The PDK used here is ASAP7 with modified .lib files: the timing, capacitance and power values were changed, while the .lef, .gds and wire RC files are unchanged. All results below are for the modified .lib, and differ from what the original PDK gives.

[config.mk]
export PLATFORM = asap7
export DESIGN_NAME = conversor_comp2
export DESIGN_NICKNAME = d
export VERILOG_FILES = /design/src/rtl/conversor_comp2_pkg.sv /design/src/rtl/comp2_negate.sv /design/src/rtl/conversor_comp2.sv
export SDC_FILE = /design/constraint.sdc
export NUM_CORES = 1
export LEC_CHECK = 0
export BC_NLDM_LIB_FILES = /design/modified/asap7sc7p5t_AO_RVT_FF_nldm_211120.lib /design/modified/asap7sc7p5t_INVBUF_RVT_FF_nldm_220122.lib /design/modified/asap7sc7p5t_OA_RVT_FF_nldm_211120.lib /design/modified/asap7sc7p5t_SIMPLE_RVT_FF_nldm_211120.lib /design/modified/asap7sc7p5t_SEQ_RVT_FF_nldm_220123.lib
export CAP_MARGIN = 20
export CORE_AREA = 1 1 5.1 5.3
export CORNER = BC
export CTS_BUF_LIST = BUFx2_ASAP7_75t_R BUFx4_ASAP7_75t_R BUFx8_ASAP7_75t_R
export DETAILED_ROUTE_END_ITERATION = 10
export DIE_AREA = 0 0 6.1 6.3
export DONT_BUFFER_PORTS = 1
export SLEW_MARGIN = 5
export SYNTH_ARGS = -nofsm -noshare
export SYNTH_HDL_FRONTEND = slang
export SYNTH_SLANG_ARGS = --single-unit
[constraint.sdc]
# times in ps, capacitances in fF
create_clock -name clk -period 316 [get_ports clk]
set_clock_uncertainty 20 [all_clocks]
set_input_delay 63.2 -clock clk [delete_from_list [all_inputs] [get_ports clk]]
set_output_delay 63.2 -clock clk [all_outputs]
set_load 1 [all_outputs]
[src/rtl/conversor_comp2_pkg.sv]
`default_nettype none
// ============================================================================
//  Module   : conversor_comp2_pkg
//  Brief    : Mode encodings and default width for the two's-complement
//             conversion unit.
//  Revision : 1.0 - initial release
// ============================================================================
package conversor_comp2_pkg;

    localparam int DEFAULT_WIDTH = 6;

    localparam logic [1:0] MODE_NEG  = 2'b00;
    localparam logic [1:0] MODE_PASS = 2'b01;
    localparam logic [1:0] MODE_ABS  = 2'b10;
    localparam logic [1:0] MODE_SM   = 2'b11;

endpackage : conversor_comp2_pkg
`default_nettype wire

[src/rtl/comp2_negate.sv]
`default_nettype none
// ============================================================================
//  Module   : comp2_negate
//  Brief    : Combinational two's-complement negation (~x + 1) with a flag
//             for the most-negative value, which has no positive counterpart.
//  Revision : 1.0 - initial release
// ============================================================================
module comp2_negate #(
    parameter int WIDTH = 6
) (
    input  logic [WIDTH-1:0] i_x,
    output logic [WIDTH-1:0] o_y,
    output logic             o_ovf
);

    localparam logic [WIDTH-1:0] c_MIN = {1'b1, {(WIDTH-1){1'b0}}};

    assign o_y   = ~i_x + {{(WIDTH-1){1'b0}}, 1'b1};
    assign o_ovf = (i_x == c_MIN);

endmodule : comp2_negate
`default_nettype wire

[src/rtl/conversor_comp2.sv]
`default_nettype none
// ============================================================================
//  Module   : conversor_comp2
//  Brief    : Registered two's-complement conversion unit (negate, pass,
//             absolute value, sign-magnitude to two's complement) with
//             overflow/zero/negative flags. Optional macro COMP2_SAT_EN
//             saturates overflowing results to the largest positive value.
//  Revision : 1.0 - initial release
// ============================================================================
module conversor_comp2
    import conversor_comp2_pkg::*;
#(
    parameter int WIDTH = DEFAULT_WIDTH
) (
    input  logic             clk,
    input  logic             rst,
    input  logic             in_valid,
    input  logic [1:0]       mode,
    input  logic [WIDTH-1:0] A,
    output logic             out_valid,
    output logic [WIDTH-1:0] A_convertido,
    output logic             ovf,
    output logic             zero,
    output logic             neg
);

`ifdef COMP2_SAT_EN
    localparam logic [WIDTH-1:0] c_SAT_MAX = {1'b0, {(WIDTH-1){1'b1}}};
`endif

    logic [WIDTH-1:0] w_mag;
    logic [WIDTH-1:0] w_neg_in;
    logic [WIDTH-1:0] w_neg_out;
    logic             w_neg_ovf;
    logic [WIDTH-1:0] w_res;
    logic             w_ovf;

    logic             r_out_valid;
    logic [WIDTH-1:0] r_res;
    logic             r_ovf;
    logic             r_zero;
    logic             r_neg;

    // Sign-magnitude mode shares the single negator with its zero-extended
    // magnitude; the magnitude can never be the most-negative value.
    assign w_mag    = {1'b0, A[WIDTH-2:0]};
    assign w_neg_in = (mode == MODE_SM) ? w_mag : A;

    comp2_negate #(
        .WIDTH (WIDTH)
    ) u_negate (
        .i_x   (w_neg_in),
        .o_y   (w_neg_out),
        .o_ovf (w_neg_ovf)
    );

    always_comb begin
        w_res = A;
        w_ovf = 1'b0;
        case (mode)
            MODE_NEG: begin
                w_res = w_neg_out;
                w_ovf = w_neg_ovf;
            end
            MODE_PASS: begin
                w_res = A;
                w_ovf = 1'b0;
            end
            MODE_ABS: begin
                w_res = A[WIDTH-1] ? w_neg_out : A;
                w_ovf = w_neg_ovf;
            end
            MODE_SM: begin
                w_res = A[WIDTH-1] ? w_neg_out : w_mag;
                w_ovf = 1'b0;
            end
            default: begin
                w_res = A;
                w_ovf = 1'b0;
            end
        endcase
`ifdef COMP2_SAT_EN
        if (w_ovf) begin
            w_res = c_SAT_MAX;
        end
`endif
    end

    always_ff @(posedge clk) begin
        if (rst) begin
            r_out_valid <= 1'b0;
            r_res       <= '0;
            r_ovf       <= 1'b0;
            r_zero      <= 1'b0;
            r_neg       <= 1'b0;
        end else begin
            r_out_valid <= in_valid;
            if (in_valid) begin
                r_res  <= w_res;
                r_ovf  <= w_ovf;
                r_zero <= (w_res == '0);
                r_neg  <= w_res[WIDTH-1];
            end
        end
    end

    assign out_valid    = r_out_valid;
    assign A_convertido = r_res;
    assign ovf          = r_ovf;
    assign zero         = r_zero;
    assign neg          = r_neg;

endmodule : conversor_comp2
`default_nettype wire

[asap7_excerpts/config.mk]
# From asap7/config.mk (excerpt)
# The design's config.mk overrides what is set with ?=.
export DONT_USE_CELLS          = *x1p*_ASAP7* *xp*_ASAP7*
export DONT_USE_CELLS          += SDF* ICG*
export IO_PLACER_H             ?= M4
export IO_PLACER_V             ?= M5
export MIN_ROUTING_LAYER       ?= M2
export MIN_CLK_ROUTING_LAYER   ?= M4
export MAX_ROUTING_LAYER       ?= M7
[asap7_excerpts/tech.lef]
# From asap7/lef/asap7_tech_1x_201209.lef (excerpt)
LAYER M1
  TYPE ROUTING ;
  DIRECTION VERTICAL ;
  PITCH 0.036 ;
  WIDTH 0.018 ;
END M1
LAYER M2
  TYPE ROUTING ;
  DIRECTION HORIZONTAL ;
  WIDTH 0.018 ;
  PITCH 0.045 0.036 ;
END M2
LAYER M3
  TYPE ROUTING ;
  DIRECTION VERTICAL ;
  PITCH 0.036 ;
  WIDTH 0.018 ;
END M3
LAYER M4
  TYPE ROUTING ;
  DIRECTION HORIZONTAL ;
  PITCH 0.048 ;
  WIDTH 0.024 ;
END M4
LAYER M5
  TYPE ROUTING ;
  DIRECTION VERTICAL ;
  PITCH 0.048 ;
  WIDTH 0.024 ;
END M5
LAYER M6
  TYPE ROUTING ;
  DIRECTION HORIZONTAL ;
  PITCH 0.064 ;
  WIDTH 0.032 ;
END M6
LAYER M7
  TYPE ROUTING ;
  DIRECTION VERTICAL ;
  PITCH 0.064 ;
  WIDTH 0.032 ;
  TYPE ROUTING ;
  DIRECTION VERTICAL ;
END M7
# From asap7/lef/asap7sc7p5t_28_R_1x_220121a.lef (excerpt)
SITE asap7sc7p5t
  CLASS CORE ;
  SIZE 0.054 BY 0.270 ;
END asap7sc7p5t
[asap7_excerpts/setRC.tcl]
# From asap7/setRC.tcl (excerpt)
# Resistance in kohm and capacitance in fF, per um of wire. Final timing uses extracted values instead.
set_layer_rc -layer M2 -resistance 4.62311E-02 -capacitance 1.84542E-01
set_layer_rc -layer M3 -resistance 3.63251E-02 -capacitance 1.53955E-01
set_layer_rc -layer M4 -resistance 2.03083E-02 -capacitance 1.89434E-01
set_layer_rc -layer M5 -resistance 1.93005E-02 -capacitance 1.71593E-01
set_layer_rc -layer M6 -resistance 1.18619E-02 -capacitance 1.76146E-01
set_layer_rc -layer M7 -resistance 1.25311E-02 -capacitance 1.47030E-01
set_wire_rc -signal -resistance 3.23151E-02 -capacitance 1.73323E-01
set_wire_rc -clock -resistance 5.13971E-02 -capacitance 1.44549E-01
[asap7_excerpts/modified/cells.lib]
/* Modified .lib (not the original ASAP7 values) */
/* An excerpt, not the whole library; the values are the modified ones that the flow read. It holds,
   for a selection of cell families, the type with the most instances after synthesis (run 1). Some
   cells of the worst setup path after layout (run 1) are included. Some of that path's arcs have
   their delay table, with only the index points near the path's slews and loads. Of an arc's
   conditions, only those that set its delay on the path are kept. Further tables are examples, with
   their first few index points only. All files have the units and conditions of the first. Other
   cells, attributes and tables are omitted. */
/* /design/modified/asap7sc7p5t_AO_RVT_FF_nldm_211120.lib (modified) */
library (asap7sc7p5t_AO_RVT_FF_nldm_211120) {
  delay_model : table_lookup;
  capacitive_load_unit (1,ff);
  leakage_power_unit : "1pW";
  time_unit : "1ps";
  voltage_unit : "1V";
  input_threshold_pct_fall : 50;
  input_threshold_pct_rise : 50;
  nom_voltage : 0.77;
  output_threshold_pct_fall : 50;
  output_threshold_pct_rise : 50;
  slew_lower_threshold_pct_fall : 10;
  slew_lower_threshold_pct_rise : 10;
  slew_upper_threshold_pct_fall : 90;
  slew_upper_threshold_pct_rise : 90;
  lu_table_template (delay_template_7x7_x1) {
    variable_1 : input_net_transition;
    variable_2 : total_output_net_capacitance;
  }
  cell (AO221x1_ASAP7_75t_R) {
    area : 0.1458;
    pin (Y) {
      direction : output;
      function : "(A1 * A2) + (B1 * B2) + (C)";
      timing () {
        related_pin : "B2";
        timing_sense : positive_unate;
        timing_type : combinational;
        when : "(A1 * !A2 * B1 * !C)";
        cell_fall (delay_template_7x7_x1) {
          index_1 ("5, 10, 20");
          index_2 ("0.72, 1.44");
          values ( \
            "28.4093, 32.1368", \
            "30.1638, 33.8958", \
            "34.433, 38.1449" \
          );
        }
      }
    }
    pin (A1) {
      direction : input;
      capacitance : 0.51391;
      rise_capacitance : 0.506542;
      fall_capacitance : 0.51391;
    }
    pin (A2) {
      direction : input;
      capacitance : 0.480408;
      rise_capacitance : 0.477621;
      fall_capacitance : 0.480408;
    }
    pin (B1) {
      direction : input;
      capacitance : 0.559026;
      rise_capacitance : 0.559013;
      fall_capacitance : 0.559026;
    }
    pin (B2) {
      direction : input;
      capacitance : 0.526834;
      rise_capacitance : 0.526834;
      fall_capacitance : 0.521861;
    }
    pin (C) {
      direction : input;
      capacitance : 0.523724;
      rise_capacitance : 0.516154;
      fall_capacitance : 0.523724;
    }
  }
  cell (AOI21x1_ASAP7_75t_R) {
    area : 0.11664;
    leakage_power () {
      value : 60.5944;
    }
    pin (Y) {
      direction : output;
      function : "(!A1 * !B) + (!A2 * !B)";
    }
    pin (A1) {
      direction : input;
      capacitance : 1.21499;
      rise_capacitance : 1.19881;
      fall_capacitance : 1.21499;
    }
    pin (A2) {
      direction : input;
      capacitance : 1.06797;
      rise_capacitance : 1.06706;
      fall_capacitance : 1.06797;
    }
    pin (B) {
      direction : input;
      capacitance : 1.21679;
      rise_capacitance : 1.21679;
      fall_capacitance : 1.21435;
    }
  }
}
/* /design/modified/asap7sc7p5t_INVBUF_RVT_FF_nldm_220122.lib (modified) */
library (asap7sc7p5t_INVBUF_RVT_FF_nldm_211120) {
  lu_table_template (delay_template_7x7_x1) {
    variable_1 : input_net_transition;
    variable_2 : total_output_net_capacitance;
  }
  cell (BUFx6f_ASAP7_75t_R) {
    area : 0.1458;
    leakage_power () {
      value : 164.386;
    }
    pin (Y) {
      direction : output;
      function : "A";
      timing () {
        related_pin : "A";
        timing_sense : positive_unate;
        timing_type : combinational;
        cell_rise (delay_template_7x7_x1) {
          index_1 ("5, 10, 20");
          index_2 ("2.88, 5.76");
          values ( \
            "11.2914, 13.0071", \
            "12.8828, 14.5898", \
            "15.4433, 17.1701" \
          );
        }
      }
    }
    pin (A) {
      direction : input;
      capacitance : 1.63979;
      rise_capacitance : 1.63979;
      fall_capacitance : 1.63543;
    }
  }
  cell (INVx1_ASAP7_75t_R) {
    area : 0.04374;
    leakage_power () {
      value : 24.7883;
    }
    pin (Y) {
      direction : output;
      function : "!A";
      timing () {
        related_pin : "A";
        timing_sense : negative_unate;
        timing_type : combinational;
        cell_rise (delay_template_7x7_x1) {
          index_1 ("5, 10, 20");
          index_2 ("0.72, 1.44, 2.88");
          values ( \
            "4.63325, 6.39499, 9.84474", \
            "5.95176, 7.89517, 11.3294", \
            "7.81771, 10.3991, 14.4669" \
          );
        }
      }
    }
    pin (A) {
      direction : input;
      capacitance : 0.724739;
      rise_capacitance : 0.724699;
      fall_capacitance : 0.724739;
    }
  }
}
/* /design/modified/asap7sc7p5t_OA_RVT_FF_nldm_211120.lib (modified) */
library (asap7sc7p5t_OA_RVT_FF_nldm_211120) {
  lu_table_template (delay_template_7x7_x1) {
    variable_1 : input_net_transition;
    variable_2 : total_output_net_capacitance;
  }
  power_lut_template (power_template_7x7_x1) {
    variable_1 : input_transition_time;
    variable_2 : total_output_net_capacitance;
  }
  cell (OA211x2_ASAP7_75t_R) {
    area : 0.11664;
    pin (Y) {
      direction : output;
      function : "(A1 * B * C) + (A2 * B * C)";
      timing () {
        related_pin : "C";
        timing_sense : positive_unate;
        timing_type : combinational;
        when : "(A1 * A2 * B)";
        cell_fall (delay_template_7x7_x1) {
          index_1 ("5, 10, 20");
          index_2 ("1.44, 2.88");
          values ( \
            "33.3868, 36.9592", \
            "35.2648, 38.8536", \
            "39.3001, 42.8949" \
          );
        }
      }
    }
    pin (A1) {
      direction : input;
      capacitance : 0.611518;
      rise_capacitance : 0.606402;
      fall_capacitance : 0.611518;
    }
    pin (A2) {
      direction : input;
      capacitance : 0.644573;
      rise_capacitance : 0.644176;
      fall_capacitance : 0.644573;
    }
    pin (B) {
      direction : input;
      capacitance : 0.493829;
      rise_capacitance : 0.493829;
      fall_capacitance : 0.486229;
    }
    pin (C) {
      direction : input;
      capacitance : 0.505405;
      rise_capacitance : 0.505405;
      fall_capacitance : 0.49623;
    }
  }
  cell (OA21x2_ASAP7_75t_R) {
    area : 0.10206;
    leakage_power () {
      value : 98.2662;
    }
    pin (Y) {
      direction : output;
      function : "(A1 * B) + (A2 * B)";
      timing () {
        related_pin : "A1";
        timing_sense : positive_unate;
        timing_type : combinational;
        cell_fall (delay_template_7x7_x1) {
          index_1 ("5, 10, 20, 40");
          index_2 ("1.44, 2.88, 5.76");
          values ( \
            "20.8962, 23.9535, 29.0188", \
            "22.2084, 25.2594, 30.3276", \
            "24.9133, 27.9548, 32.986", \
            "29.189, 32.3293, 37.5193" \
          );
        }
      }
      internal_power () {
        related_pin : "B";
        when : "(!A1 * A2)";
        rise_power (power_template_7x7_x1) {
          index_1 ("5, 10, 20");
          index_2 ("1.44, 2.88, 5.76");
          values ( \
            "0.316173, 0.330805, 0.34711", \
            "0.307582, 0.321242, 0.338414", \
            "0.300656, 0.310432, 0.316453" \
          );
        }
      }
    }
    pin (A1) {
      direction : input;
      capacitance : 0.698743;
      rise_capacitance : 0.689436;
      fall_capacitance : 0.698743;
    }
    pin (A2) {
      direction : input;
      capacitance : 0.732794;
      rise_capacitance : 0.732794;
      fall_capacitance : 0.732716;
    }
    pin (B) {
      direction : input;
      capacitance : 0.719043;
      rise_capacitance : 0.719043;
      fall_capacitance : 0.711055;
    }
  }
}
/* /design/modified/asap7sc7p5t_SIMPLE_RVT_FF_nldm_211120.lib (modified) */
library (asap7sc7p5t_SIMPLE_RVT_FF_nldm_250407) {
  lu_table_template (delay_template_7x7) {
    variable_1 : input_net_transition;
    variable_2 : total_output_net_capacitance;
  }
  power_lut_template (power_template_7x7) {
    variable_1 : input_transition_time;
    variable_2 : total_output_net_capacitance;
  }
  cell (AND2x2_ASAP7_75t_R) {
    area : 0.08748;
    cell_leakage_power : 56.6615;
    leakage_power () {
      value : 56.6615;
    }
    pin (Y) {
      direction : output;
      function : "(A * B)";
      timing () {
        related_pin : "A";
        timing_sense : positive_unate;
        timing_type : combinational;
        cell_rise (delay_template_7x7) {
          index_1 ("5, 10");
          index_2 ("1.44, 2.88");
          values ( \
            "19.4975, 22.8361", \
            "20.7989, 24.1343" \
          );
        }
      }
    }
    pin (A) {
      direction : input;
      capacitance : 0.62208;
      rise_capacitance : 0.62208;
      fall_capacitance : 0.60966;
    }
    pin (B) {
      direction : input;
      capacitance : 0.634712;
      rise_capacitance : 0.633753;
      fall_capacitance : 0.634712;
    }
  }
  cell (NAND2x1_ASAP7_75t_R) {
    area : 0.08748;
    cell_leakage_power : 74.4833;
    leakage_power () {
      value : 74.4833;
    }
    pin (Y) {
      direction : output;
      function : "(!A) + (!B)";
      timing () {
        related_pin : "A";
        timing_sense : negative_unate;
        timing_type : combinational;
        cell_rise (delay_template_7x7) {
          index_1 ("5, 10");
          index_2 ("0.72, 1.44, 2.88");
          values ( \
            "6.20395, 7.80576, 10.9194", \
            "7.51518, 9.12656, 12.2614" \
          );
        }
      }
    }
    pin (A) {
      direction : input;
      capacitance : 1.08977;
      rise_capacitance : 1.08977;
      fall_capacitance : 1.05576;
    }
    pin (B) {
      direction : input;
      capacitance : 1.09136;
      rise_capacitance : 1.08973;
      fall_capacitance : 1.09136;
    }
  }
  cell (NOR2x1_ASAP7_75t_R) {
    area : 0.08748;
    cell_leakage_power : 33.4872;
    leakage_power () {
      value : 33.4872;
    }
    pin (Y) {
      direction : output;
      function : "(!A * !B)";
      timing () {
        related_pin : "A";
        timing_sense : negative_unate;
        timing_type : combinational;
        cell_rise (delay_template_7x7) {
          index_1 ("5, 10");
          index_2 ("0.72, 1.44, 2.88");
          values ( \
            "6.6585, 8.51233, 12.1382", \
            "7.85451, 9.76751, 13.4115" \
          );
        }
      }
    }
    pin (A) {
      direction : input;
      capacitance : 1.1766;
      rise_capacitance : 1.13697;
      fall_capacitance : 1.1766;
    }
    pin (B) {
      direction : input;
      capacitance : 1.19253;
      rise_capacitance : 1.19253;
      fall_capacitance : 1.19041;
    }
  }
  cell (OR4x2_ASAP7_75t_R) {
    area : 0.11664;
    cell_leakage_power : 67.8162;
    leakage_power () {
      value : 67.8162;
    }
    pin (Y) {
      direction : output;
      function : "(A) + (B) + (C) + (D)";
    }
    pin (A) {
      direction : input;
      capacitance : 0.762065;
      rise_capacitance : 0.762065;
      fall_capacitance : 0.760734;
    }
    pin (B) {
      direction : input;
      capacitance : 0.712205;
      rise_capacitance : 0.698637;
      fall_capacitance : 0.712205;
    }
    pin (C) {
      direction : input;
      capacitance : 0.709552;
      rise_capacitance : 0.695405;
      fall_capacitance : 0.709552;
    }
    pin (D) {
      direction : input;
      capacitance : 0.730469;
      rise_capacitance : 0.714575;
      fall_capacitance : 0.730469;
    }
  }
  cell (OR5x2_ASAP7_75t_R) {
    area : 0.13122;
    pin (Y) {
      direction : output;
      function : "(A) + (B) + (C) + (D) + (E)";
      timing () {
        related_pin : "E";
        timing_sense : positive_unate;
        timing_type : combinational;
        cell_fall (delay_template_7x7) {
          index_1 ("5, 10");
          index_2 ("2.88, 5.76");
          values ( \
            "33.0254, 37.4902", \
            "33.7053, 38.1665" \
          );
        }
      }
    }
    pin (A) {
      direction : input;
      capacitance : 0.658025;
      rise_capacitance : 0.658025;
      fall_capacitance : 0.656284;
    }
    pin (B) {
      direction : input;
      capacitance : 0.60615;
      rise_capacitance : 0.592964;
      fall_capacitance : 0.60615;
    }
    pin (C) {
      direction : input;
      capacitance : 0.603843;
      rise_capacitance : 0.589855;
      fall_capacitance : 0.603843;
    }
    pin (D) {
      direction : input;
      capacitance : 0.603699;
      rise_capacitance : 0.588843;
      fall_capacitance : 0.603699;
    }
    pin (E) {
      direction : input;
      capacitance : 0.652387;
      rise_capacitance : 0.636678;
      fall_capacitance : 0.652387;
    }
  }
  cell (XNOR2x2_ASAP7_75t_R) {
    area : 0.16038;
    cell_leakage_power : 103.425;
    leakage_power () {
      value : 103.425;
    }
    pin (Y) {
      direction : output;
      function : "(A * B) + (!A * !B)";
      timing () {
        related_pin : "A";
        timing_sense : non_unate;
        timing_type : combinational;
        cell_rise (delay_template_7x7) {
          index_1 ("5, 10, 20");
          index_2 ("1.44, 2.88, 5.76");
          values ( \
            "15.7588, 17.4821, 20.5759", \
            "16.6369, 18.3643, 21.455", \
            "18.1738, 19.8989, 22.9976" \
          );
        }
      }
      internal_power () {
        related_pin : "B";
        rise_power (power_template_7x7) {
          index_1 ("5, 10");
          index_2 ("1.44, 2.88");
          values ( \
            "2.26783, 2.30362", \
            "2.24617, 2.27981" \
          );
        }
      }
    }
    pin (A) {
      direction : input;
      capacitance : 0.952371;
      rise_capacitance : 0.94673;
      fall_capacitance : 0.952371;
    }
    pin (B) {
      direction : input;
      capacitance : 0.892619;
      rise_capacitance : 0.892619;
      fall_capacitance : 0.808031;
    }
  }
}
/* /design/modified/asap7sc7p5t_SEQ_RVT_FF_nldm_220123.lib (modified) */
library (asap7sc7p5t_SEQ_RVT_FF_nldm_220123) {
  lu_table_template (delay_template_7x7) {
    variable_1 : input_net_transition;
    variable_2 : total_output_net_capacitance;
  }
  power_lut_template (passive_power_template_7x1) {
    variable_1 : input_transition_time;
  }
  cell (DFFHQNx1_ASAP7_75t_R) {
    area : 0.2916;
    leakage_power () {
      value : 155.219;
    }
    pin (QN) {
      direction : output;
      function : "IQN";
      timing () {
        related_pin : "CLK";
        timing_sense : non_unate;
        timing_type : rising_edge;
        cell_rise (delay_template_7x7) {
          index_1 ("5, 10");
          index_2 ("0.72, 1.44");
          values ( \
            "32.7423, 35.9736", \
            "34.268, 37.4607" \
          );
        }
      }
    }
    pin (CLK) {
      direction : input;
      capacitance : 0.464589;
      rise_capacitance : 0.46053;
      fall_capacitance : 0.464589;
      internal_power () {
        when : "(!D * !QN)";
        fall_power (passive_power_template_7x1) {
          index_1 ("5, 10");
          values ( \
            "1.43798, 1.42637" \
          );
        }
      }
    }
    pin (D) {
      direction : input;
      capacitance : 0.553001;
      rise_capacitance : 0.553001;
      fall_capacitance : 0.551138;
    }
    ff (IQN,IQNN) {
      clocked_on : "CLK";
      next_state : "!D";
    }
  }
}
The following results are with the modified .lib, not the original.
# After elaboration in Yosys (flattened, before gate mapping)
# Cells that the tools add are included.
# totals
register_bits,10
input_bits,11
# op_classes
addsub,1
n_eq_ne,4
mux,4
n_bitwise,1
reduce_logical,5
# op_table
op,n
6-bit one-hot mux with 3 select lines,1
6-bit two-way mux,2
"6-bit by 1-bit adder with 6-bit output, second input constant",1
"6-bit equality test, second input constant",1
6-bit zero test,1
6-bit NOT,1
2-bit OR reduction,3
"2-bit equality test, second input constant",2
"2-bit by 1-bit equality test with 1-bit output, second input constant",1
2-bit zero test,1
1-bit one-hot mux with 2 select lines,1

# Longest topological paths before layout
# Gate-level depths: netlist (run 1).
# logic_depth
word_depth,7
mapped_depth,5
mapped_depth_nobuf,4

# By module
# From an unflattened synthesis (run 1), not the netlist that was laid out.
# unflattened
hier_cells,75
hier_area_um2,8.661
# by_module_without_submodules
mod,n_inst,cells_per_inst,area_each_um2,seq_area_each_um2
conversor_comp2,1,63,7.275,2.624
comp2_negate,1,12,1.385,0.000

# Worst setup path before layout (run 1)
# OpenSTA, ideal clock, no wires.
# synth_timing
path_type,input to register
startpoint,input port A[1]
endpoint,"register r_res[5], in the netlist A_convertido[5]"
setup_ps,10.8
arrival_time_ps,180.8
required_ps,285.2
path_slack_ps,104.3
cell_stages,4
path_cell_list,OR5x2 > OA21x2 > AO221x1 > OA211x2
# synth_between
elab_chain_len,5
# synth_lines
element,line_no,rtl
"start, declared",conversor_comp2.sv:19,"input logic [WIDTH-1:0] A,"
6-bit two-way mux (*),conversor_comp2.sv:47,assign w_neg_in = (mode == MODE_SM) ? w_mag : A;
6-bit NOT (*),comp2_negate.sv:18,"assign o_y = ~i_x + {{(WIDTH-1){1'b0}}, 1'b1};"
6-bit by 1-bit adder with 6-bit output (*),comp2_negate.sv:18,
6-bit two-way mux,"conversor_comp2.sv:70, conversor_comp2.sv:74",
6-bit one-hot mux with 3 select lines (*),conversor_comp2.sv:60,case (mode)
"end signal, assigned",conversor_comp2.sv:99,r_res <= w_res;
"end, declared",conversor_comp2.sv:39,logic [WIDTH-1:0] r_res;
# Mark *: on every way between the ends. The rest lies on a longest branch, timed or not.
# A chain may end at the register's enable or synchronous reset.

# Worst setup path in the final report (run 1)
# Same ends and word-level chain as after synthesis.

# Use of the excerpt's cells after synthesis (run 1)
# synth_cell_usage
cell_type,n,total_area_um2
INVx1,12,0.525
DFFHQNx1,9,2.624
OA21x2,6,0.612
XNOR2x2,4,0.642
AOI21x1,4,0.467
AND2x2,3,0.262
NAND2x1,3,0.262
NOR2x1,3,0.262
OA211x2,2,0.233
OR4x2,2,0.233
AO221x1,1,0.146
BUFx6f,1,0.146
OR5x2,1,0.131
types not in the excerpt (6),9,0.962
all cells,60,7.509

# Slew, load and delay along the final worst setup path (run 1)
# With extracted wires. A load is pins plus wire; the timer also models wire resistance, so a delay can differ from the table's value at that load.
# layout_path_start
path_type,input to register
input_arrival_ps,63.2
# layout_arcs
cell_type,pins,edges,wire_delay_in_ps,input_slew_ps,load_cap_fF,cell_delay_ps,t_out_ps
OR5x2,E to Y,fall to fall,0.4,1.2,4.33,34.6,98.2
OA21x2,A1 to Y,fall to fall,0.3,17.8,0.62,22.6,121.0
AO221x1,B2 to Y,fall to fall,0.0,7.5,0.57,28.5,149.6
OA211x2,C to Y,fall to fall,0.0,11.4,0.59,33.7,183.3
# layout_capture
arrival_time_ps,183.4
required_ps,323.0
path_slack_ps,139.7

The following results are with the modified .lib, not the original.
==> impl_metrics.toml, run 1 <==
[final_layout]
diodes = 0
final_cell_mix = "12 x INVx1, 9 x DFFHQNx1, 6 x OA21x2"
regArea_um2 = 2.62
drive_above_1_share_pct = 40.3
final_common_cell = "INVx1"
fin_nets = 74
multi_input_area_um2 = 4.05
fill_cells = 97
synthToLayoutAreaGrowth_pct = 12.6

[global_route]
grt_max_degree = 10
grt_pass1_wl_um = 202
overflow = 0
grt_pass1_vias = 468
track_usage_pct = 4.16

[cts]
clkTransAtPathRegs_ps = 13
postCtsSetupBuffers = 0
cts.sinks = 9
numCtsBuffers = 3
htree_levels = 1
cts_resized = 0
cts_hold_buf = 0
cts_max_path_buffers = 2
cts_root_buffer = "BUFx2"
clock_latency_ps = 29
cts_tree = "built"

[route]
drtPass1Iterations = 2
remaining_drc_errors = 0
drtAntennaViolNets = 0
wl_per_cell_um = 1.35
dr.first_iter.drc_count = 4
routed_via_density = 5.16
wl_um = 124
dr_total_vias = 475

[die]
io_pins = 21
start_util_pct = 45.8
rows = 15
fp.dieW_um = 6.10
core_area_um2 = 16.4
dieArea_um2 = 38.4
die_h_um = 6.30

[setup_path]
cp.buffers_inverters = 0
r2r_cells = 2
r2r_slack_ps = 207
r2r-start = "A_convertido[3]"
cpPeakStageDelay_ps = 35
start_kind = "input port"
cpMaxStageDelayCell = "OR5x2"
worstPathRequired_ps = 323
cp_cell_sequence = "OR5x2 -> OA21x2 -> AO221x1 -> OA211x2"
cp_top_family = "compound AO/OA/AOI/OAI gates"
critPathMaxFanout = 5
cp.depth = 4
worstSetupEndpointType = "flip-flop"
cp_data_arrival_time_ps = 183
regToRegEndpoint = "A_convertido[3]"
worst-setup-path-type = "in2reg"

[sta]
min_period_ps = 176
worstMarginPinSlew_ps = 25.4
slew_headroom_pct = 92.0
rsz0062_at_grt = "false"
fin_crit_sh_pct = 55.8
fmax_mhz = 5670
setup_viol = 0
setup_ws_ps = 140
finalSetupTns_ps = 0
drv_slew = 0
whs_ps = 8.73
hold_violations = 0

[synth]
synthCells = 60
synth_nets = 71
synth_cell_types = 19
ys_warn_count = 1
syn_avg_cell_area_um2 = 0.125
ys_ff_latch = 9
synth-seq-area-share_pct = 35.0
synth.cell_area_um2 = 7.51

[pwr]
power.total_mw = 0.159
pwr-share-seq_pct = 57.8
p_sw_share_pct = 14.7
clkPwrFrac_pct = 27.4
p_sw_mw = 0.0234
irDropWorstVdd_mv = 3.24
leakage_nw = 3.86
p_comb_share_pct = 14.8
power.density_nw_per_um2 = 18800
intPower_mw = 0.135

[hold_path]
min_to = "ovf"
worstHoldPathCells = 1
hold_path_class = "in2reg"
hp-start = "rst"

[placed_design]
gp_congestion = 0.504
place_ws_ps = 102
place_hpwl_um = 106
port_buffers = 0

[status]
outcome = "complete, no violations"

[flow_run]
maxCapViolCount = 0
## worst max-delay path by stage
| stage | endpoint | slack [ps] | start |
|---|---|---|---|
| after floorplan | A_convertido[5] | 104 | A[1] |
| after global placement | A_convertido[5] | 103 | A[1] |
| after detailed placement | A_convertido[5] | 102 | A[1] |
| after CTS | A_convertido[5] | 140 | A[1] |
| after global routing | A_convertido[5] | 139 | A[1] |
| final | A_convertido[5] | 140 | A[1] |
## cell families (layout without fill, tap and decap cells)
family | Yosys count | in the layout | share of synthesized area (%)
AOI/OAI and AO/OA | 19 | 19 | 28.3
buffers and inverters | 15 | 17 | 11.1
and+or+nand+nor | 13 | 13 | 17.1
DFF | 9 | 9 | 35.0
xor gates and xnor gates | 4 | 4 | 8.54
## worst reg2reg max path, delay by kind of cell (launching register included)
kind / cells / stage delay [ps]
flops: 1 / 37
compound gates: 2 / 43
## registers in the layout (all words and copies together), names as in the netlist
register	flops
out_valid	1
zero	1
A_convertido	6
ovf	1
## Yosys cell counts, drive strengths merged
| master | count | area [um2] |
|---|---|---|
| OR5 | 1 | 0.131 |
| NAND2 | 3 | 0.262 |
| AOI21 | 4 | 0.467 |
| XNOR2 | 4 | 0.642 |
| AO221 | 1 | 0.146 |
| INV | 13 | 0.612 |
| BUF | 2 | 0.219 |
| OR3 | 1 | 0.131 |
| AO21 | 4 | 0.350 |
| OA211 | 2 | 0.233 |
| NOR2 | 3 | 0.262 |
| OA21 | 6 | 0.612 |
| DFFHQN | 9 | 2.62 |
| AOI211 | 1 | 0.175 |
| AND2 | 3 | 0.262 |
| OA22 | 1 | 0.146 |
| OR4 | 2 | 0.233 |
## power groups by stage
stage	Clock (mW)	Combinational, mW	Sequential (mW)
after floorplan	0	0.0252	0.0941
after global placement	0	0.0236	0.0942
after detailed placement	0	0.0238	0.0942
after CTS	0.0435	0.0238	0.0917
after global routing	0.0454	0.0244	0.0917
final	0.0435	0.0235	0.0917
## final cells by class
class	count	share of cell area, %
Clock buffer	4	3.45
Inverter	13	7.24
Multi-Input combinational cell	36	47.9
Sequential cell	9	31.0
Tap cell	30	10.3
## metrics by stage
step / util [%] / std cells / cell area [um2]
after floorplan: - / 60 / 7.51
after global placement: 49.8 / 88 / 8.16
after detailed placement: 49.8 / 88 / 8.16
after CTS: 51.6 / 92 / 8.46
after global routing: 51.6 / 92 / 8.46
final: 51.6 / 92 / 8.46
## routing by layer
| layer | wire, um | track usage, % | vias to the layer above |
|---|---|---|---|
| M7 | 0 | 0 | - |
| M6 | 0 | 0 | 0 |
| M5 | 13 | 4.46 | 2 |
| M4 | 18 | 1.72 | 12 |
| M3 | 47 | 6.18 | 33 |
| M2 | 44 | 8.62 | 227 |
| M1 | - | - | 201 |
(Power assumes the default switching activity.)
==> inputs of run 2 (changes only) <==
--- a/config.mk
+++ b/config.mk
@@ -13,6 +13,7 @@
 export DETAILED_ROUTE_END_ITERATION = 10
 export DIE_AREA = 0 0 6.1 6.3
 export DONT_BUFFER_PORTS = 1
+export PLACE_DENSITY = 0.65
 export SLEW_MARGIN = 5
 export SYNTH_ARGS = -nofsm -noshare
 export SYNTH_HDL_FRONTEND = slang
==> constraint.sdc (replaced) <==
# times in ps, capacitances in fF
create_clock -name clk -period 140 [get_ports clk]
set_clock_uncertainty 20 [all_clocks]
set_input_delay 28 -clock clk [delete_from_list [all_inputs] [get_ports clk]]
set_output_delay 28 -clock clk [all_outputs]
set_load 1 [all_outputs]
The following results are with the modified .lib, not the original.
==> run 2 against run 1 <==
Clock-buffer cell count is the same. Wire length grew 7.3%. Sequential share of layout area shrank 3.7 points. Flip-flop and latch count is the same. Non-clock buffer count grew 15. Critical endpoint is now ovf.
==> impl_metrics.toml, run 2 (synthesis results as in run 1) <==
[status]
outcome = "complete, no violations"

[hold_path]
min_to = "zero"
hp-start = "A[5]"
worstHoldPathCells = 2
hold_path_class = "in2reg"

[setup_path]
critPathMaxFanout = 6
worstPathRequired_ps = 141
r2r-start = "A_convertido[2]"
start_kind = "input port"
r2r_cells = 3
r2r_slack_ps = 19
worst-setup-path-type = "in2reg"
cp_data_arrival_time_ps = 137
worstSetupEndpointType = "flip-flop"
regToRegEndpoint = "A_convertido[2]"

[sta]
slew_headroom_pct = 88.3
rsz0062_at_grt = "false"
worstMarginPinSlew_ps = 37.3
fmax_mhz = 7400
fin_crit_sh_pct = 96.6
hold_violations = 0
drv_slew = 0
setup_ws_ps = 4.80
setup_viol = 0
whs_ps = 2.48
min_period_ps = 135
finalSetupTns_ps = 0

[die]
dieArea_um2 = 38.4
rows = 15
fp.dieW_um = 6.10
die_h_um = 6.30
core_area_um2 = 16.4
start_util_pct = 45.8
io_pins = 21

[pwr]
power.density_nw_per_um2 = 39500
leakage_nw = 4.40
power.total_mw = 0.379
irDropWorstVdd_mv = 6.74

[cts]
htree_levels = 1
clock_latency_ps = 29
cts.sinks = 9
numCtsBuffers = 3
cts_root_buffer = "BUFx2"
postCtsSetupBuffers = 0
clkTransAtPathRegs_ps = 12
cts_tree = "built"
cts_max_path_buffers = 2

[global_route]
track_usage_pct = 4.64
grt_max_degree = 10
grt_pass1_vias = 542
grt_pass1_wl_um = 221
overflow = 0

[route]
routed_via_density = 4.96
drtPass1Iterations = 3
dr.first_iter.drc_count = 2
wl_um = 133
m3_length_um = 61
dr_total_vias = 531
wl_per_cell_um = 1.24
drtAntennaViolNets = 0
drt-m2-wl_um = 45
remaining_drc_errors = 0
wl_m4_um = 18

[placed_design]
place_ws_ps = -30.2
port_buffers = 0
place_hpwl_um = 102
dp.cells = 91
gp_congestion = 0.513

[final_layout]
fin_cells = 107
largest_register_ffs = 6
final_cell_mix = "16 x BUFx2, 12 x INVx1, 9 x DFFHQNx1"
diodes = 0
drive_above_1_share_pct = 51.9
synthToLayoutAreaGrowth_pct = 27.8
fin_nets = 89
final_common_cell = "BUFx2"

[flow_run]
maxCapViolCount = 0
==> run 2: layout make-up <==
class                   count  area [um2]
fillers                    99        6.81
multi-input cells          36        4.05
repair buffers             15        1.14
well taps                  30       0.875
flip-flops and latches      9        2.62
clock buffers               4       0.292
inverters                  13       0.612
==> run 2: how the worst max path moves through the flow <==
stage          cells past startpoint  startpoint         endpoint
2_1_floorplan                      4        A[0]  A_convertido[5]
3_3_place_gp                       4        A[0]  A_convertido[5]
3_5_place_dp                       4        A[0]  A_convertido[5]
4_1_cts                            6        A[0]              ovf
5_1_grt                            6        A[0]              ovf
6_report                           6        A[0]              ovf
==> run 2: where the power goes <==
part           total [mW]  leakage, nW  internal [mW]  switching (mW)
Sequential          0.207         1.49          0.204         0.00304
Clock              0.0975        0.110         0.0641          0.0333
Combinational      0.0748         2.80         0.0526          0.0222
Total               0.379         4.40          0.321          0.0586
==> run 2: per-stage QoR <==
step / cell area [um2] / util, %
3_5_place_dp: 8.43 / 51.4
5_1_grt: 9.59 / 58.5
4_1_cts: 9.52 / 58.0
6_report: 9.59 / 58.5
2_1_floorplan: 7.51 / -
3_3_place_gp: 8.43 / 51.4
==> run 2: routing by layer <==
layer,vias to the layer above,global-route usage [%],part of all wire (%)
M1,231,-,-
M2,253,8.34,34
M3,35,8.54,46
M4,12,3.10,14
M5,0,3.05,5.3
M6,0,0,0
M7,-,0,0
==> run 2: worst max-delay path: stages <==
cell    delay (ps)
OR5x2           30
BUFx3           16
OR4x2           23
OA21x2          16
NOR2x1           8
BUFx2           14
==> run 2: repair_timing <==
item                                   CTS  global route
resized for setup                        0             0
endpoints found under the hold margin    9             1
hold buffers                            11             1
==> inputs of run 3 (changes only) <==
--- a/config.mk
+++ b/config.mk
@@ -9,11 +9,11 @@
 export CAP_MARGIN = 20
 export CORE_AREA = 1 1 5.1 5.3
 export CORNER = BC
-export CTS_BUF_LIST = BUFx2_ASAP7_75t_R BUFx4_ASAP7_75t_R BUFx8_ASAP7_75t_R
+export CTS_BUF_LIST = BUFx4_ASAP7_75t_R BUFx8_ASAP7_75t_R BUFx16f_ASAP7_75t_R
 export DETAILED_ROUTE_END_ITERATION = 10
 export DIE_AREA = 0 0 6.1 6.3
 export DONT_BUFFER_PORTS = 1
-export PLACE_DENSITY = 0.65
+export GPL_ROUTABILITY_DRIVEN = 1
 export SLEW_MARGIN = 5
 export SYNTH_ARGS = -nofsm -noshare
 export SYNTH_HDL_FRONTEND = slang
==> constraint.sdc (replaced) <==
# times in ps, capacitances in fF
create_clock -name clk -period 173 [get_ports clk]
set_clock_uncertainty 20 [all_clocks]
set_input_delay 34.6 -clock clk [delete_from_list [all_inputs] [get_ports clk]]
set_output_delay 34.6 -clock clk [all_outputs]
set_load 1 [all_outputs]
The following results are with the modified .lib, not the original.
==> run 3 against run 2 <==
The flow now finishes with violations (negative hold slack). Power down 9.9%. Flip-flop and latch count unchanged. Die area unchanged. Design area down 2.0%. Core utilization down 1.2 points. Wire length up 0.75%. Clock power up 23%. Worst hold slack worse by 2.7 ps. Sequential power down 19%. Via count up 1.1%. Non-clock buffer count down 4. Clock-buffer cell count unchanged. Largest power group unchanged.
==> impl_metrics.toml, run 3 (synthesis results as in run 1) <==
[status]
outcome = "finished with violations"
violations = "negative hold slack"

[setup_path]
worstSetupEndpointType = "primary output"
cp_data_arrival_time_ps = 83
cp.buffers_inverters = 1
start_kind = "flip-flop"
cp_cell_sequence = "INVx1"
worstPathRequired_ps = 118
critPathMaxFanout = 2
cp_top_family = "flip-flops"
worst-setup-path-type = "reg2out"
cpPeakStageDelay_ps = 39
cpMaxStageDelayCell = "DFFHQNx1"

[route]
wl_m4_um = 16
remaining_drc_errors = 0
routed_via_density = 5.21
wl_per_cell_um = 1.30
drtAntennaViolNets = 0
m3_length_um = 50
drt-m2-wl_um = 51
dr_total_vias = 537
dr.first_iter.drc_count = 0
wl_um = 134
drtPass1Iterations = 1

[global_route]
track_usage_pct = 4.33
overflow = 0
grt_pass1_wl_um = 209
grt_max_degree = 10
grt_pass1_vias = 515

[cts]
cts_hold_buf = 8
htree_levels = 1
postCtsSetupBuffers = 0
cts_max_path_buffers = 2
clock_latency_ps = 35
cts_root_buffer = "BUFx4"
cts.sinks = 9
numCtsBuffers = 3
cts_tree = "built"
clkTransAtPathRegs_ps = 10
cts_resized = 0

[die]
start_util_pct = 45.8
rows = 15
fp.dieW_um = 6.10
dieArea_um2 = 38.4
io_pins = 21
die_h_um = 6.30
core_area_um2 = 16.4

[sta]
rsz0062_at_grt = "false"
fmax_mhz = 7260
finalSetupTns_ps = 0
hold_violations = 1
whs_ps = -0.257
drv_slew = 0
fin_crit_sh_pct = 79.7
min_period_ps = 138
slew_headroom_pct = 90.6
setup_viol = 0
worstMarginPinSlew_ps = 30.1

[hold_path]
hold_path_class = "in2reg"

[flow_run]
maxCapViolCount = 0

[final_layout]
fin_nets = 85
final_core_util_pct = 57.3
final_common_cell = "INVx1"
drive_above_1_share_pct = 49.3
diodes = 0
largest_register_ffs = 6
synthToLayoutAreaGrowth_pct = 25.2
final_cell_mix = "12 x INVx1, 9 x DFFHQNx1, 9 x BUFx2"
fin_cells = 103

[pwr]
power.density_nw_per_um2 = 36300
irDropWorstVdd_mv = 9.45
leakage_nw = 4.34
power.total_mw = 0.342

[placed_design]
dp.cells = 90
gp_congestion = 0.508
place_hpwl_um = 106
port_buffers = 0
run 3: per-stage QoR:
| stage | setup slack, ps | area, um2 |
|---|---|---|
| 3_5_place_dp | -4.53 | 8.34 |
| 3_3_place_gp | -3.41 | 8.34 |
| 5_1_grt | 32.3 | 9.40 |
| 4_1_cts | 34.4 | 9.33 |
| 6_report | 35.2 | 9.40 |
| 2_1_floorplan | -8.13 | 7.51 |
run 3: layout make-up:
type                    count  area, um2
flip-flops and latches      9       2.62
multi-input cells          36       4.05
repair buffers             11      0.831
well taps                  30      0.875
inverters                  13      0.612
fillers                    99       7.00
clock buffers               4      0.408
run 3: worst paths after layout:
| check | from | to | slack [ps] | depth (start not counted) |
|---|---|---|---|---|
| worst max-delay path | A_convertido[0] | A_convertido[0] | 35 | 1 |
| worst max register to register | A_convertido[2] | A_convertido[2] | 52 | 3 |
| worst min register to register | zero | zero | 33 | 2 |
| worst min-delay path | A[4] | A_convertido[4] | -0.3 | 3 |
run 3: routing by layer:
layer | GRT usage (%) | part of all wire, % | vias to the layer above
M6 | 0 | 0 | 0
M3 | 6.75 | 37 | 37
M4 | 1.72 | 12 | 12
M5 | 4.46 | 11 | 0
M2 | 8.81 | 38 | 265
M1 | - | - | 223
M7 | 0 | 0 | -
run 3: report_power, final:
group	internal [mW]	switching, mW
Combinational	0.0369	0.0164
Clock	0.0930	0.0274
Sequential	0.165	0.00254
